[src/rtl/noc_pkg.sv]
// Shared NoC definitions: flit format, default buffer depth and router port names.
package noc_pkg;

    parameter int unsigned FLIT_W    = 34;
    parameter int unsigned BUF_DEPTH = 4;

    typedef logic [FLIT_W-1:0] flit_t;

    typedef enum logic [2:0] {
        PortN,
        PortS,
        PortE,
        PortW,
        PortL
    } port_e;

endpackage

[src/rtl/flit_fifo.sv]
// Flit storage with wrap-bit pointers; occupancy flags derive purely from registered pointers.
module flit_fifo #(
    parameter int unsigned FLIT_W = noc_pkg::FLIT_W,
    parameter int unsigned DEPTH  = noc_pkg::BUF_DEPTH,
    localparam int unsigned AW    = $clog2(DEPTH),
    localparam int unsigned PW    = AW + 1
) (
    input  logic              clk,
    input  logic              rst,
    input  logic              wr_en_i,
    input  logic              rd_en_i,
    input  logic [FLIT_W-1:0] wdata_i,
    output logic [FLIT_W-1:0] rdata_o,
    output logic              empty_o,
    output logic              full_o,
    output logic [PW-1:0]     count_o
);

    logic [FLIT_W-1:0] mem_q [DEPTH];
    logic [PW-1:0]     wr_ptr_q, wr_ptr_d;
    logic [PW-1:0]     rd_ptr_q, rd_ptr_d;

    always_comb begin
        wr_ptr_d = wr_ptr_q;
        rd_ptr_d = rd_ptr_q;
        if (wr_en_i) wr_ptr_d = wr_ptr_q + PW'(1);
        if (rd_en_i) rd_ptr_d = rd_ptr_q + PW'(1);
    end

    always_ff @(posedge clk or posedge rst) begin
        if (rst) begin
            wr_ptr_q <= '0;
            rd_ptr_q <= '0;
        end else begin
            wr_ptr_q <= wr_ptr_d;
            rd_ptr_q <= rd_ptr_d;
        end
    end

    // Storage is deliberately left out of reset.
    always_ff @(posedge clk) begin
        if (wr_en_i) mem_q[wr_ptr_q[AW-1:0]] <= wdata_i;
    end

    assign rdata_o = mem_q[rd_ptr_q[AW-1:0]];
    assign empty_o = (wr_ptr_q == rd_ptr_q);
    assign full_o  = (wr_ptr_q[AW] != rd_ptr_q[AW]) && (wr_ptr_q[AW-1:0] == rd_ptr_q[AW-1:0]);
    assign count_o = wr_ptr_q - rd_ptr_q;

endmodule

[src/rtl/input_buffer_credit.sv]
// Router input port buffer: gates accesses, returns one credit per consumed flit, flags overflow.
module input_buffer_credit #(
    parameter int unsigned FLIT_W = noc_pkg::FLIT_W,
    parameter int unsigned DEPTH  = noc_pkg::BUF_DEPTH,
    localparam int unsigned CW    = $clog2(DEPTH) + 1
) (
    input  logic              clk,
    input  logic              rst,
    input  logic [FLIT_W-1:0] flit_i,
    input  logic              valid_i,
    input  logic              read_i,
    output logic [FLIT_W-1:0] flit_o,
    output logic              empty_o,
    output logic              full_o,
    output logic [CW-1:0]     count_o,
    output logic              credit_o,
    output logic              ovf_err_o
);

    logic wr_acc, rd_acc;
    logic credit_q, credit_d;
    logic ovf_q, ovf_d;

    // A read at full frees the slot the concurrent write lands in.
    assign rd_acc = read_i && !empty_o;
    assign wr_acc = valid_i && (!full_o || read_i);

    flit_fifo #(
        .FLIT_W (FLIT_W),
        .DEPTH  (DEPTH)
    ) u_fifo (
        .clk     (clk),
        .rst     (rst),
        .wr_en_i (wr_acc),
        .rd_en_i (rd_acc),
        .wdata_i (flit_i),
        .rdata_o (flit_o),
        .empty_o (empty_o),
        .full_o  (full_o),
        .count_o (count_o)
    );

    always_comb begin
        credit_d = rd_acc;
        ovf_d    = ovf_q || (valid_i && full_o && !read_i);
    end

    always_ff @(posedge clk or posedge rst) begin
        if (rst) begin
            credit_q <= 1'b0;
            ovf_q    <= 1'b0;
        end else begin
            credit_q <= credit_d;
            ovf_q    <= ovf_d;
        end
    end

    assign credit_o  = credit_q;
    assign ovf_err_o = ovf_q;

endmodule

[config.mk]
export PLATFORM = ihp-sg13g2
export DESIGN_NAME = input_buffer_credit
export DESIGN_NICKNAME = d
export VERILOG_FILES = /design/src/rtl/noc_pkg.sv /design/src/rtl/flit_fifo.sv /design/src/rtl/input_buffer_credit.sv
export SDC_FILE = /design/constraint.sdc
export NUM_CORES = 1
export LEC_CHECK = 0
export ABC_AREA = 1
export BUFFER_PORTS_ARGS = -buffer_cell sg13g2_buf_4
export CAP_MARGIN = 20
export CORE_AREA = 20 20 242 245
export CTS_CLUSTER_SIZE = 7
export DETAILED_ROUTE_END_ITERATION = 8
export DIE_AREA = 0 0 262 265
export PLACE_DENSITY = 0.45
export SYNTH_ARGS = -nofsm -noshare
export SYNTH_HDL_FRONTEND = slang
export SYNTH_SLANG_ARGS = --single-unit
[constraint.sdc]
create_clock -name clk -period 1.5 [get_ports clk]
set_input_delay 0 -clock clk [delete_from_list [all_inputs] [get_ports clk]]
set_output_delay 0 -clock clk [all_outputs]
set_load 0.01 [all_outputs]
[ihp-sg13g2_excerpts/config.mk]
# From ihp-sg13g2/config.mk (excerpt)
# The design's config.mk overrides what is set with ?=.
export DONT_USE_CELLS += \
sg13g2_lgcp_1 \
sg13g2_sighold \
sg13g2_slgcp_1 \
sg13g2_dfrbp_2
export IO_PLACER_V ?= Metal2
export IO_PLACER_H ?= Metal3
export MIN_ROUTING_LAYER    ?= Metal2
export MAX_ROUTING_LAYER    ?= Metal5
[ihp-sg13g2_excerpts/tech.lef]
# From ihp-sg13g2/lef/sg13g2_tech.lef (excerpt)
LAYER Metal1
  TYPE ROUTING ;
  DIRECTION HORIZONTAL ;
  PITCH 0.42 ;
  WIDTH 0.16 ;
END Metal1
LAYER Metal2
  TYPE ROUTING ;
  DIRECTION VERTICAL ;
  PITCH 0.48 ;
  WIDTH 0.20 ;
END Metal2
LAYER Metal3
  TYPE ROUTING ;
  DIRECTION HORIZONTAL ;
  PITCH 0.42 ;
  WIDTH 0.20 ;
END Metal3
LAYER Metal4
  TYPE ROUTING ;
  DIRECTION VERTICAL ;
  PITCH 0.48 ;
  WIDTH 0.20 ;
END Metal4
LAYER Metal5
  TYPE ROUTING ;
  DIRECTION HORIZONTAL ;
  PITCH 0.42 ;
  WIDTH 0.20 ;
END Metal5
# From ihp-sg13g2/lef/sg13g2_stdcell.lef (excerpt)
SITE CoreSite
  CLASS CORE ;
  SIZE 0.48 BY 3.78 ;
END CoreSite
[ihp-sg13g2_excerpts/setRC.tcl]
# From ihp-sg13g2/setRC.tcl (excerpt)
# kohm/um and pF/um, for estimates until the routed wires are extracted.
set_layer_rc -layer Metal2 -resistance 2.53519E-03 -capacitance 1.69121E-04
set_layer_rc -layer Metal3 -resistance 1.54329E-03 -capacitance 1.82832E-04
set_layer_rc -layer Metal4 -resistance 6.31424E-04 -capacitance 1.66454E-04
set_layer_rc -layer Metal5 -resistance 6.84051E-04 -capacitance 8.57431E-05
set_wire_rc -signal -resistance 2.07259E-03 -capacitance 1.73072E-04
set_wire_rc -clock -resistance 2.48603E-03 -capacitance 1.44812E-04
[ihp-sg13g2_excerpts/cells.lib]
/* Parts of the Liberty data used for synthesis and timing (excerpt, values as in the source). It
   holds, for a selection of cell families, the type with the most total area after synthesis (run
   1). It also covers part of the worst setup path after synthesis (run 1). Delay tables are given
   for some arcs of that path. Everything else is left out. */
/* ihp-sg13g2/lib/sg13g2_stdcell_typ_1p20V_25C.lib */
library (sg13g2_stdcell_typ_1p20V_25C) {
  delay_model : table_lookup;
  capacitive_load_unit (1,pf);
  leakage_power_unit : "1pW";
  time_unit : "1ns";
  voltage_unit : "1V";
  input_threshold_pct_fall : 50;
  input_threshold_pct_rise : 50;
  nom_temperature : 25;
  nom_voltage : 1.2;
  output_threshold_pct_fall : 50;
  output_threshold_pct_rise : 50;
  slew_lower_threshold_pct_fall : 20;
  slew_lower_threshold_pct_rise : 20;
  slew_upper_threshold_pct_fall : 80;
  slew_upper_threshold_pct_rise : 80;
  operating_conditions (sg13g2_stdcell_typ_1p20V_25C) {
    process : 1;
    temperature : 25;
    voltage : 1.2;
  }
  lu_table_template (TIMING_DELAY_7x7ds1) {
    variable_1 : input_net_transition;
    variable_2 : total_output_net_capacitance;
  }
  cell (sg13g2_a22oi_1) {
    area : 10.8486;
    cell_leakage_power : 138.865;
    pin (Y) {
      direction : "output";
      function : "!((A1*A2)+(B1*B2))";
    }
    pin (A1) {
      direction : "input";
      capacitance : 0.00310361;
      rise_capacitance : 0.00308057;
      fall_capacitance : 0.00312665;
    }
    pin (A2) {
      direction : "input";
      capacitance : 0.00309569;
      rise_capacitance : 0.00314706;
      fall_capacitance : 0.00304433;
    }
    pin (B1) {
      direction : "input";
      capacitance : 0.00303787;
      rise_capacitance : 0.00317505;
      fall_capacitance : 0.0029007;
    }
    pin (B2) {
      direction : "input";
      capacitance : 0.00301539;
      rise_capacitance : 0.00307879;
      fall_capacitance : 0.002952;
    }
  }
  cell (sg13g2_buf_16) {
    area : 45.36;
    cell_leakage_power : 1385.39;
    pin (X) {
      direction : "output";
      function : "A";
      timing () {
        related_pin : "A";
        timing_sense : positive_unate;
        timing_type : combinational;
        cell_fall (TIMING_DELAY_7x7ds1) {
          index_1 ("0.0186, 0.0966, 0.174, 0.3294, 0.6408, 1.263, 2.5074");
          index_2 ("0.001, 0.3744, 0.624, 1.0368, 1.728, 2.88, 4.8");
          values ( \
            "0.0631229, 0.12956, 0.165312, 0.223308, 0.320019, 0.480939, 0.749005", \
            "0.100157, 0.167888, 0.203552, 0.261638, 0.358405, 0.519348, 0.78702", \
            "0.124746, 0.194519, 0.230303, 0.288416, 0.385101, 0.546034, 0.813954", \
            "0.160312, 0.234926, 0.270804, 0.328902, 0.425571, 0.586231, 0.854067", \
            "0.208986, 0.292811, 0.329244, 0.386726, 0.482565, 0.643289, 0.910704", \
            "0.26891, 0.367907, 0.406347, 0.464199, 0.560185, 0.719694, 0.985989", \
            "0.346639, 0.465055, 0.50836, 0.569306, 0.66554, 0.826143, 1.0922" \
          );
        }
      }
    }
    pin (A) {
      direction : "input";
      capacitance : 0.0170499;
      rise_capacitance : 0.0173358;
      fall_capacitance : 0.016764;
    }
  }
  cell (sg13g2_dfrbpq_1) {
    area : 48.9888;
    cell_leakage_power : 510.516;
    pin (Q) {
      direction : "output";
      function : "IQ";
      timing () {
        related_pin : "CLK";
        timing_sense : non_unate;
        timing_type : rising_edge;
        cell_rise (TIMING_DELAY_7x7ds1) {
          index_1 ("0.0186, 0.0966, 0.174, 0.3294, 0.6408, 1.263, 2.5074");
          index_2 ("0.001, 0.0234, 0.039, 0.0648, 0.108, 0.18, 0.3");
          values ( \
            "0.156312, 0.221556, 0.264872, 0.336742, 0.456284, 0.655461, 0.98727", \
            "0.193883, 0.259702, 0.303134, 0.374646, 0.494267, 0.693571, 1.02603", \
            "0.219552, 0.28525, 0.328671, 0.400172, 0.519756, 0.718981, 1.05283", \
            "0.258003, 0.323679, 0.367198, 0.438686, 0.558207, 0.75734, 1.0894", \
            "0.313349, 0.378983, 0.422406, 0.494019, 0.613563, 0.812697, 1.14462", \
            "0.389671, 0.455303, 0.498808, 0.570266, 0.689911, 0.889149, 1.22102", \
            "0.492522, 0.55849, 0.601935, 0.673454, 0.793027, 0.992345, 1.32417" \
          );
        }
      }
    }
    pin (CLK) {
      direction : "input";
      capacitance : 0.00276968;
      rise_capacitance : 0.00296935;
      fall_capacitance : 0.00253673;
    }
    pin (D) {
      direction : "input";
      capacitance : 0.00141962;
      rise_capacitance : 0.00140953;
      fall_capacitance : 0.00142972;
    }
    pin (RESET_B) {
      direction : "input";
      capacitance : 0.00508666;
      rise_capacitance : 0.00509659;
      fall_capacitance : 0.00507838;
    }
    ff (IQ,IQN) {
      clear : "RESET_B'";
      clocked_on : "CLK";
      next_state : "D";
    }
  }
  cell (sg13g2_nand2_2) {
    area : 10.8864;
    cell_leakage_power : 160.595;
    pin (Y) {
      direction : "output";
      function : "!(A*B)";
      timing () {
        related_pin : "A";
        timing_sense : negative_unate;
        timing_type : combinational;
        cell_rise (TIMING_DELAY_7x7ds1) {
          index_1 ("0.0186, 0.0966, 0.174, 0.3294, 0.6408, 1.263, 2.5074");
          index_2 ("0.001, 0.0468, 0.078, 0.1296, 0.216, 0.36, 0.6");
          values ( \
            "0.0204448, 0.0866931, 0.130066, 0.201709, 0.321519, 0.521535, 0.854174", \
            "0.0389719, 0.129352, 0.17423, 0.246253, 0.366263, 0.566894, 0.898911", \
            "0.0479238, 0.162963, 0.213153, 0.287989, 0.408361, 0.608127, 0.94122", \
            "0.0586559, 0.215349, 0.278572, 0.365618, 0.493871, 0.696396, 1.0294", \
            "0.0700427, 0.290943, 0.376267, 0.490198, 0.644725, 0.866484, 1.20814", \
            "0.0791267, 0.387389, 0.510154, 0.665455, 0.870482, 1.14542, 1.53377", \
            "0.0791996, 0.503868, 0.678895, 0.90381, 1.19155, 1.56492, 2.05927" \
          );
        }
      }
    }
    pin (A) {
      direction : "input";
      capacitance : 0.00559162;
      rise_capacitance : 0.00568422;
      fall_capacitance : 0.00549903;
    }
    pin (B) {
      direction : "input";
      capacitance : 0.00571313;
      rise_capacitance : 0.00595231;
      fall_capacitance : 0.00547395;
    }
  }
  cell (sg13g2_o21ai_1) {
    area : 9.072;
    cell_leakage_power : 126.64;
    pin (Y) {
      direction : "output";
      function : "!((A1+A2)*B1)";
    }
    pin (A1) {
      direction : "input";
      capacitance : 0.00337155;
      rise_capacitance : 0.00346418;
      fall_capacitance : 0.00327892;
    }
    pin (A2) {
      direction : "input";
      capacitance : 0.0033406;
      rise_capacitance : 0.00352754;
      fall_capacitance : 0.00315366;
    }
    pin (B1) {
      direction : "input";
      capacitance : 0.00320963;
      rise_capacitance : 0.00329962;
      fall_capacitance : 0.00311964;
    }
  }
}
* Word-level counts from Yosys, hierarchy flattened
Memories as Yosys holds them, arrays and structs flattened.
Cells that the tools add are included.
** Word-level totals
- Bits in registers :: 8
- Memory bits (writable) :: 136
- Word-level logic and storage cells :: 23
- Memories :: 1
** Memory list
- u_fifo.mem_q :: depth 4, width 34, rd ports 1, clocked after memory_dff 0, write ports 1, line flit_fifo.sv:19 : logic [FLIT_W-1:0] mem_q [DEPTH];
** Cells by class
- $add $sub $neg :: 3
- Equality and inequality tests :: 3
- Multiplexer cells :: 2
- Reduce and logical (&&, ||, !) cells :: 10
** Operators by type and width (count)
- adder 3 x 1 -> 3 bit (second input constant) :: 2
- logical AND 1 bit :: 5
- == test 3 bit :: 1
- logical NOT 1 bit :: 3
- subtractor 3 bit :: 1
- == test 2 bit :: 1
- logical OR 1 bit :: 2
- two-way mux 1 bit :: 2
- != test 1 bit :: 1

* Longest topological paths before layout
Gate-level depths: netlist (run 1).
- Depth in word-level cells :: 7
- Depth in mapped cells :: 10
- Depth with buffers taken out :: 7

* Hierarchy
From an unflattened synthesis (run 1), not the netlist that was laid out.
** Second synthesis, totals
- Cells, all modules :: 717
- Area total of the unflattened synthesis :: 12333.0 sq um
** Modules (own cells, without submodules)
- flit_fifo :: instances 1, cells each 707, area an instance 12175.2 sq um, sequential area each 6956.4 sq um
- input_buffer_credit :: instances 1, cells each 10, area an instance 157.9 sq um, sequential area each 98.0 sq um

* Least setup slack after synthesis (run 1)
OpenSTA, ideal clock, no wires.
- Kind :: register to register
- From :: reg u_fifo.wr_ptr_q[1]
- To :: mem u_fifo.mem_q[0][0]
- Arrival :: 1.025 ns
- Data required time :: 1.382 ns
- Setup slack :: 0.357 ns
- Stages on the path, launching flop included :: 11
- Buffers on the path :: 4
- Cells stage by stage :: dfrbpq_1 buf_16 xor2_1 nor2_2 nand3_1 buf_8 nand3_1 buf_8 buf_16 nand2_2 nand2_2
** Between the ends
- Cells in the longest elaborated chain, start to end :: 7
** RTL lines
- start: declaration :: line flit_fifo.sv:20 : logic [PW-1:0] wr_ptr_q, wr_ptr_d;
- start signal: assignment :: line flit_fifo.sv:35 : wr_ptr_q <= wr_ptr_d;
- == test 2 bit :: line flit_fifo.sv:47 : assign full_o = (wr_ptr_q[AW] != rd_ptr_q[AW]) && (wr_ptr_q[AW-1:0] == rd_ptr_q[AW-1:0]);
- logical AND 1 bit :: line flit_fifo.sv:47
- logical NOT 1 bit :: line input_buffer_credit.sv:26 : assign wr_acc = valid_i && (!full_o || read_i);
- logical OR 1 bit :: line input_buffer_credit.sv:26
- logical AND 1 bit :: line input_buffer_credit.sv:26
- two-way mux 1 bit :: line flit_fifo.sv:42 : if (wr_en_i) mem_q[wr_ptr_q[AW-1:0]] <= wdata_i;
- two-way mux 1 bit (not written as such) :: line flit_fifo.sv:42
- end: declaration :: line flit_fifo.sv:19
Parallel ways exist; a longest one is shown, timed or not.

* Worst setup path after layout (run 1)
- From :: reg u_fifo.rd_ptr_q[0]
- To :: out flit_o[7]
** Between the ends
- Cells in the longest elaborated chain, start to end :: 1
** RTL lines
- start: declaration :: line flit_fifo.sv:21 : logic [PW-1:0] rd_ptr_q, rd_ptr_d;
- start signal: assignment :: line flit_fifo.sv:36 : rd_ptr_q <= rd_ptr_d;
- memory (4 x 34 bit)
- end: declaration :: line input_buffer_credit.sv:12 : output logic [FLIT_W-1:0] flit_o,
No other way between the ends.

* Use of the excerpt's cells after synthesis (run 1)
** Cells by type
- dfrbpq_1 :: count 144, area of all instances 7054.4 sq um
- nand2_2 :: count 241, area of all instances 2623.6 sq um
- buf_16 :: count 14, area of all instances 635.0 sq um
- o21ai_1 :: count 70, area of all instances 635.0 sq um
- a22oi_1 :: count 34, area of all instances 368.9 sq um
- types not in the excerpt (18) :: count 316, area of all instances 3240.5 sq um
- total :: count 819, area of all instances 14557.5 sq um

* Slew, load and delay along the worst setup path after synthesis (run 1)
OpenSTA, ideal clock, no wires.
** Launch
- Kind :: register to register
- Clock arrival at the launching flip-flop :: 0.0000 ns
** Arc by arc
- dfrbpq_1 :: arc CLK -> Q, edges rise -> rise, input transition 0.0000 ns, fanout 1, load 0.0173 pF, arc delay 0.1948 ns, output arrival 0.1948 ns
- buf_16 :: arc A -> X, edges rise -> rise, input transition 0.0798 ns, fanout 7, load 0.0231 pF, arc delay 0.0900 ns, output arrival 0.2848 ns
- xor2_1 :: arc A -> X, edges rise -> rise, input transition 0.0226 ns, fanout 4, load 0.0169 pF, arc delay 0.1689 ns, output arrival 0.4537 ns
- nor2_2 :: arc B -> Y, edges rise -> fall, input transition 0.1664 ns, fanout 2, load 0.0057 pF, arc delay 0.0607 ns, output arrival 0.5145 ns
- nand3_1 :: arc A -> Y, edges fall -> rise, input transition 0.0491 ns, fanout 1, load 0.0087 pF, arc delay 0.0594 ns, output arrival 0.5739 ns
- buf_8 :: arc A -> X, edges rise -> rise, input transition 0.0618 ns, fanout 6, load 0.0377 pF, arc delay 0.0913 ns, output arrival 0.6652 ns
- nand3_1 :: arc A -> Y, edges rise -> fall, input transition 0.0339 ns, fanout 1, load 0.0084 pF, arc delay 0.0948 ns, output arrival 0.7600 ns
- buf_8 :: arc A -> X, edges fall -> fall, input transition 0.0946 ns, fanout 7, load 0.0617 pF, arc delay 0.1210 ns, output arrival 0.8810 ns
- buf_16 :: arc A -> X, edges fall -> fall, input transition 0.0404 ns, fanout 10, load 0.0550 pF, arc delay 0.0832 ns, output arrival 0.9642 ns
- nand2_2 :: arc A -> Y, edges fall -> rise, input transition 0.0269 ns, fanout 1, load 0.0057 pF, arc delay 0.0294 ns, output arrival 0.9936 ns
- nand2_2 :: arc A -> Y, edges rise -> fall, input transition 0.0283 ns, fanout 1, load 0.0014 pF, arc delay 0.0313 ns, output arrival 1.0249 ns
** End of the path
- Arrival :: 1.0249 ns
- Data required time :: 1.3816 ns
- Setup slack :: 0.3566 ns

==> reports/metrics.yaml, run 1 <==
hold_ws_ns: 0.05632
leakage_nw: 1991
violations: "fanout limit"
layout_setup_ws_ns: 0.1125
p_sw_frac: 0.3031
wl_um: 33090
grt.overflow.total: 0
clock-root-buffer: "buf_8"
avgSynthCellArea_um2: 17.78
cts.sinks: 144
gp_congestion: 0.4931
cts_buffers: 49
ys_seq_area_frac: 0.4846
worstHoldPathType: "input port to asynchronous set/reset pin"
cts_tree: "built"
detail_route.vias_per_cell: 5.511
setup_violations: 0
status: "complete, but fails checks"
first_pass_iters: 4
fp.dieW_um: 262
grt_max_degree: 17
drive_gt1_frac: 0.3675
clock_skew_ns: 0.005147
p_clk_frac: 0.232
wl_per_cell_um: 28.02
cp_max_fo: 8
num_antenna_cells: 0
ir_drop_uv: 26270
yosys.area.top_type_share: 0.4846
start_util: 0.2994
htree_levels: 5
tightest_slew_ns: 0.3087
well_tap_count: 0
clk_pin_slew_worst_paths_ns: 0.03
area_growth_pct: 27.99
syn-instance-count: 819
drv_slew: 0
drv_fanout: 1
ios: 79
cp.arrival_ns: 1.39
synth_area_leaders: "dfrbpq_1 48%, nand2_2 18%, nand4_1 10%"
dp_slack_ns: 0.06759
synth_top_area_cell: "dfrbpq_1"
p_per_area_nw_per_um2: 1069
critPathRequiredTime_ns: 1.50
core_um2: 48620
period_share: 0.9250
dr.first_iter.drc_count: 223
grt_usage: 0.06410
num-nets-final: 1205
crit_path_end_kind: "output pin"
p_int_mw: 13.88
critPathKind: "flip-flop to output pin"
antenna_found_initial: 0
insertion_delay_ns: 0.37
io_buffers: 78
ant_nets: 0
die-area_um2: 69430
hpwl_um: 25400
ys_warn_count: 1
clockBufferDepth: 3
drc: 0
post-route-min-period_ns: 1.388
seq_power_share: 0.421
vias: 6509
grt_pass1_wl_um: 50170
final_common_cell: "nand2_2"
rsz0062_at_grt: "true"
drv_cap: 0
synth_cell_types: 23
clock.fmax_mhz: 720.7
relSlewSlack: 0.8769
synth_seq_cells: 144
final-hold-violation-count: 0
layout_common_cells: "242 x nand2_2, 143 x dfrbpq_1, 136 x nand4_1, 136 x tiehi, 98 x buf_4"
switchingPower_mw: 6.038
cp-start-kind: "flip-flop"
power_frac_comb: 0.347
die_h_um: 265
std_cell_rows: 58
netlist_area_um2: 14560
grt_pass1_vias: 7099
## kinds of logic (layout without fill, tap and decap cells)
logic type,Yosys count,after routing,share of synthesized area
DFF,144,144,0.4846
other,1,136,0.0004985
AOI/OAI and AO/OA,106,106,0.07021
xor gates and xnor gates,9,9,0.008974
and+or+nand+nor,467,467,0.3283
buffers and inverters,92,319,0.1074
## power groups by stage
stage	Combinational [mW]	Clock [mW]	Sequential [mW]
finish	6.91	4.63	8.38
global route	7.71	4.87	8.51
CTS	7.02	4.69	8.38
detailed placement	6.86	0	8.42
global placement	6.86	0	8.41
floorplan	4.57	0	8.23
## cells in the mapped netlist (all sizes together)
cell type  count
nand2        280
dfrbpq       144
nand4        136
buf           83
o21ai         70
nor2          41
a22oi         34
inv            9
nand3          6
xor2           6
xnor2          3
a21oi          2
nor2b          2
nand2b         1
nor3           1
tiehi          1
## layout make-up
| class | instances | area, um2 |
|---|---|---|
| clock inverter | 16 | 87.09 |
| fill | 3129 | 29980 |
| timing repair buffer | 245 | 2985 |
| tie | 136 | 987.0 |
| inverter | 9 | 70.76 |
| clock buffer | 49 | 1504 |
| multi-input combinational | 582 | 5944 |
| sequential | 144 | 7056 |
## layer usage
layer   vias up  global-route usage  wire length [um]
Metal3       32              0.1120             16080
Metal5        -                   0                 0
Metal4        2           0.0001891               185
Metal1     3525                   -                 -
Metal2     2950              0.1478             16830
## worst max-delay path, stage by stage (launching register included)
cell	delay, ns
dfrbpq_1	0.20
buf_4	0.13
buf_2	0.16
buf_4	0.16
o21ai_1	0.09
o21ai_1	0.14
buf_4	0.13
## timing repair
| item | CTS | global route |
|---|---|---|
| endpoints found under the setup margin | 33 | 74 |
| hold endpoints to repair | 141 | 0 |
| pin swaps | 1 | 3 |
| gates resized for setup | 20 | 14 |
| setup buffers | 0 | 1 |
| hold buffers | 36 | 0 |
## through the flow
step / instance area [um2] / util / power, mW / cells / setup TNS (ns)
6_report: 18630 / 0.3833 / 19.92 / 1181 / 0
5_1_grt: 18630 / 0.3833 / 21.09 / 1181 / -0.02736
4_1_cts: 18570 / 0.3820 / 20.09 / 1180 / 0
3_5_place_dp: 16340 / 0.3360 / 15.27 / 1079 / 0
3_3_place_gp: 16340 / 0.3360 / 15.28 / 1079 / 0
2_1_floorplan: 15540 / - / 12.80 / 954 / 0
## sequential cells by signal (all words and copies together) (netlist names)
signal,count
credit_o,1
ovf_err_o,1
u_fifo.mem_q,136
u_fifo.rd_ptr_q,3
u_fifo.wr_ptr_q,3
## worst paths after layout
| check | from | end | slack, ns | depth (start not counted) |
|---|---|---|---|---|
| setup / recovery | u_fifo.rd_ptr_q[0] | flit_o[7] | 0.11 | 6 |
| hold / removal | rst | credit_o | 0.06 | 2 |
| setup reg to reg | u_fifo.wr_ptr_q[0] | u_fifo.mem_q[0][24] | 0.12 | 9 |
| hold reg to reg | u_fifo.mem_q[2][1] | u_fifo.mem_q[2][1] | 0.28 | 2 |
| max in group asynchronous | rst | u_fifo.wr_ptr_q[0] | 1.42 | 2 |
| min in group clk | flit_i[33] | u_fifo.mem_q[1][33] | 0.20 | 4 |
(Power assumes the default switching activity.)
==> run 2, diff against run 1 <==
- PLACE_DENSITY: 0.45 -> 0.47
- clock period: 1.5 -> 1.18 ns (I/O delays scaled with it)
==> run 2 against run 1 <==
Against the previous run:
- the flow finishes with violations (fanout limit, setup timing)
- register-to-register slack lost 0.17 ns
- final area grew 9.8%
- worst setup slack got worse by 0.21 ns
- wire length shrank 4.0%
- die area stayed put
- sequential share of layout area fell by 3.4 points
- sequential power rose by 26%
- final cell count grew 3.6%
- non-clock buffer count rose by 42
- largest cell class unchanged
- largest power group is now combinational cells
==> reports/metrics.yaml, run 2 (synthesis gave the netlist of run 1 again) <==
core_um2: 48620
layout_setup_ws_ns: -0.09552
violations: "fanout limit, setup timing"
p_int_mw: 19.58
finalSetupTns_ns: -5.163
setup_violations: 166
p_per_area_nw_per_um2: 1342
switchingPower_mw: 7.879
grt_pass1_vias: 7384
clockBufferDepth: 3
cts_tree: "built"
largest_reg_flops: 136
final_cells: 1223
clk_pin_slew_worst_paths_ns: 0.03
cts_buffers: 49
die_h_um: 265
p_sw_frac: 0.2869
drv_fanout: 1
drv_slew: 0
cp_max_fo: 8
antenna_found_initial: 0
insertion_delay_ns: 0.37
drc: 0
period_share: 1.081
fp.dieW_um: 262
grt_usage: 0.06270
dp.cells: 1104
startpoint: "u_fifo.rd_ptr_q[0]"
drv_cap: 0
num_antenna_cells: 0
p_clk_frac: 0.214
grt.overflow.total: 0
critPathKind: "flip-flop to output pin"
critPathRequiredTime_ns: 1.18
htree_levels: 5
cp-start-kind: "flip-flop"
drive_gt1_frac: 0.4178
worstHoldPathType: "input port to asynchronous set/reset pin"
io_buffers: 78
hpwl_um: 24470
max_stage_delay_ns: 0.19
first_pass_iters: 4
r2r_slack_ns: -0.05
ant_nets: 0
grt_max_degree: 17
cts.sinks: 144
detail_route.vias_per_cell: 5.401
grt_pass1_wl_um: 49980
seq_power_share: 0.387
crit_path_end_kind: "output pin"
r2r_start: "u_fifo.rd_ptr_q[1]"
area_growth_pct: 40.58
clock_skew_ns: 0.003950
std_cell_rows: 58
post-route-min-period_ns: 1.276
cp.arrival_ns: 1.28
final-hold-violation-count: 0
relSlewSlack: 0.9073
dr.first_iter.drc_count: 287
tightest_slew_ns: 0.2325
clock-root-buffer: "buf_8"
layout_common_cells: "259 x nand2_2, 142 x dfrbpq_1, 136 x nand4_1, 136 x tiehi, 91 x buf_4"
wl_per_cell_um: 25.99
ios: 79
power_frac_comb: 0.399
final_common_cell: "nand2_2"
vias: 6606
ir_drop_uv: 23520
num-nets-final: 1247
start_util: 0.2994
well_tap_count: 0
gp_congestion: 0.4981
crit_top_cell: "buf_8"
slowest_stage: "dfrbpq_2"
status: "complete, but fails checks"
die-area_um2: 69430
wl_um: 31780
clock.fmax_mhz: 784.0
dp_slack_ns: -0.09623
rsz0062_at_grt: "true"
crit_chain: "buf_8, nor2_2, buf_8, buf_8, a22oi_1, o21ai_1, buf_4"
p_total_mw: 27.46
leakage_nw: 1932
[run 2: cell count changes in the layout (fill, tap and decap cells not counted), sizes merged]
cell,previous run,this run
buf,258,300
[run 2: stage by stage]
step | hold slack [ns] | area (um2) | utilization
6_report | 0.02448 | 20470 | 0.4210
5_1_grt | 0.03650 | 20470 | 0.4210
4_1_cts | 0.006633 | 20280 | 0.4171
3_5_place_dp | 0.1970 | 16980 | 0.3492
3_3_place_gp | 0.1949 | 16960 | 0.3489
2_1_floorplan | 0.1112 | 15540 | -
[run 2: final timing paths]
check | end | cells after the start
setup / recovery | flit_o[32] | 7
hold / removal | u_fifo.rd_ptr_q[0] | 2
setup reg to reg | u_fifo.mem_q[1][20] | 10
hold reg to reg | ovf_err_o | 1
max in group asynchronous | u_fifo.wr_ptr_q[0] | 2
min in group clk | u_fifo.mem_q[0][10] | 4
[run 2: final cells by class]
| class | count | area, um2 |
|---|---|---|
| Sequential cell | 144 | 7058 |
| Tie cell | 136 | 987.0 |
| Inverter | 9 | 74.39 |
| Clock inverter | 16 | 87.09 |
| Clock buffer | 49 | 1504 |
| Fill cell | 2979 | 28150 |
| Multi-Input combinational cell | 582 | 6026 |
| Timing Repair Buffer | 287 | 4730 |
[run 2: critical path, delay by kind of cell (launching register included)]
family                 cells  cell delay (ns)
AO/OA/AOI/OAI              2             0.16
buffers and inverters      4             0.44
flip-flops                 1             0.19
AND/OR/NAND/NOR            1             0.11
[run 2: power groups by stage]
stage	logic (mW)	clock network (mW)	registers [mW]
after detailed placement	9.35	0	10.7
final	11.0	5.88	10.6
after floorplan	5.81	0	10.5
after global routing	12.1	6.23	10.8
after global placement	9.33	0	10.6
after CTS	10.9	5.97	10.6
[run 2: repair_timing]
| action | CTS | global route |
|---|---|---|
| hold buffers | 36 | 0 |
| gates resized for setup | 145 | 18 |
| setup buffers | 14 | 6 |
| pin swaps | 19 | 13 |
| hold endpoints to repair | 141 | 0 |
| setup endpoints to repair | 144 | 177 |
[run 2: routing by layer]
metal,track usage,vias to the layer above,wire (um)
Metal1,-,3620,-
Metal2,0.1525,2917,16790
Metal3,0.1036,69,14450
Metal4,0,0,544
Metal5,0,-,0
==> run 3, diff against run 2 <==
- CTS_CLUSTER_SIZE: 7 -> 8
- TNS_END_PERCENT: not set -> 20
- clock period: 1.18 -> 1.1 ns (I/O delays scaled with it)
==> run 3 against run 2 <==
Against the previous run:
- the run still ends with fanout limit, setup timing unresolved
- critical path type unchanged
- highest routed layer unchanged
- critical path depth unchanged
- sequential power grew 8%
- die area stayed put
- register-to-register slack lost 0.05 ns
- global-route usage up 0.12 points
- first-iteration DRC count grew 3.1%
- total power increased by 6.9%
- non-clock buffer count increased by 5
- combinational power is 5% higher
==> reports/metrics.yaml, run 3 (synthesis gave the netlist of run 1 again) <==
start_util: 0.2994
reg2reg_to: "u_fifo.mem_q[1][8]"
grt_max_degree: 17
ant_nets: 0
status: "complete, but fails checks"
critPathRequiredTime_ns: 1.10
antenna_found_initial: 0
seq_power_share: 0.388
cts_buffers: 49
largest_reg_flops: 136
r2r_cells: 10
first_pass_iters: 4
clockBufferDepth: 3
r2r_slack_ns: -0.10
final_common_cell: "nand2_2"
violations: "fanout limit, setup timing"
hpwl_um: 25150
dr.first_iter.drc_count: 296
insertion_delay_ns: 0.37
relSlewSlack: 0.8781
clock.fmax_mhz: 763.7
cts.sinks: 144
r2r_start: "u_fifo.rd_ptr_q[1]"
drive_gt1_frac: 0.4186
ios: 79
cp.arrival_ns: 1.31
power_frac_comb: 0.396
die-area_um2: 69430
well_tap_count: 0
die_h_um: 265
crit_end: "flit_o[32]"
core_um2: 48620
wl_um: 32820
dp_slack_ns: -0.2736
layout_setup_ws_ns: -0.2095
crit_path_end_kind: "output pin"
io_buffers: 78
worstHoldPathType: "input port to asynchronous set/reset pin"
clock_skew_ns: 0.003427
setup_violations: 170
final_area_um2: 20300
fill_cells: 3010
cp_max_fo: 5
num-nets-final: 1252
drv_cap: 0
wl_per_cell_um: 26.73
final_cells: 1228
fin_util: 0.4176
dp.cells: 1122
startpoint: "u_fifo.rd_ptr_q[1]"
switchingPower_mw: 8.484
tightest_slew_ns: 0.3055
leakage_nw: 1936
htree_levels: 5
placed_cell_area_um2: 17250
critPathKind: "flip-flop to output pin"
layout_common_cells: "248 x nand2_2, 141 x dfrbpq_1, 136 x nand4_1, 136 x tiehi, 101 x buf_8"
grt.overflow.total: 0
cp-start-kind: "flip-flop"
final-hold-violation-count: 0
detail_route.vias_per_cell: 5.427
clock-root-buffer: "buf_8"
hold_ws_ns: 0.02868
grt_pass1_vias: 7443
num_antenna_cells: 0
finalSetupTns_ns: -13.94
p_sw_frac: 0.2891
vias: 6664
grt_pass1_wl_um: 50650
p_per_area_nw_per_um2: 1446
std_cell_rows: 58
cts_tree: "built"
drv_fanout: 1
period_share: 1.190
fp.dieW_um: 262
p_clk_frac: 0.215
drv_slew: 0
rsz0062_at_grt: "true"
p_total_mw: 29.35
gp_congestion: 0.4969
clk_pin_slew_worst_paths_ns: 0.03
area_growth_pct: 39.44
post-route-min-period_ns: 1.309
p_int_mw: 20.86
grt_usage: 0.06389
drc: 0
ir_drop_uv: 25130
[run 3: changes by cell type in the layout (fill, tap and decap cells not counted), sizes merged]
cell / previous run / this run
buf: 300 / 305
[run 3: worst min-delay path by stage]
stage | from | endpoint | slack [ns]
after floorplan | flit_i[0] | u_fifo.mem_q[1][0] | 0.11
after global placement | flit_i[9] | u_fifo.mem_q[0][9] | 0.20
after detailed placement | flit_i[9] | u_fifo.mem_q[0][9] | 0.20
after CTS | rst | ovf_err_o | 0.01
after global routing | rst | ovf_err_o | 0.03
final | rst | u_fifo.wr_ptr_q[1] | 0.03
[run 3: power by group through the flow]
stage,sequential (mW),clock [mW],combinational [mW]
floorplan,11.2,0,6.23
global placement,11.4,0,10.3
detailed placement,11.4,0,10.4
CTS,11.4,6.42,11.4
global route,11.6,6.68,12.8
finish,11.4,6.32,11.6
[run 3: timing repair]
item	4_1_cts	5_1_grt
resized for setup	93	31
pin swaps	18	16
hold buffers	36	0
setup buffers	1	4
endpoints found under the setup margin	175	177
endpoints found under the hold margin	141	0
[run 3: worst max-delay path: stages (launching register included)]
cell	delay [ns]
dfrbpq_2	0.20
buf_8	0.08
inv_8	0.02
nor2_2	0.10
buf_8	0.12
a22oi_1	0.08
o21ai_1	0.15
buf_4	0.19
[run 3: final cells by class]
class / instances / area [um2] / area share
timing repair buffer: 292 / 4592 / 0.2262
tie: 136 / 987.0 / 0.04862
inverter: 9 / 81.65 / 0.004022
sequential: 144 / 7060 / 0.3478
clock inverter: 16 / 87.09 / 0.004290
clock buffer: 49 / 1504 / 0.07409
multi-input combinational: 582 / 5989 / 0.2950
[run 3: layer usage]
metal,share of wire,track usage,wire (um)
Metal4,0.0085,0,278
Metal2,0.52,0.1512,17030
Metal5,0,0,0
Metal3,0.47,0.1088,15510
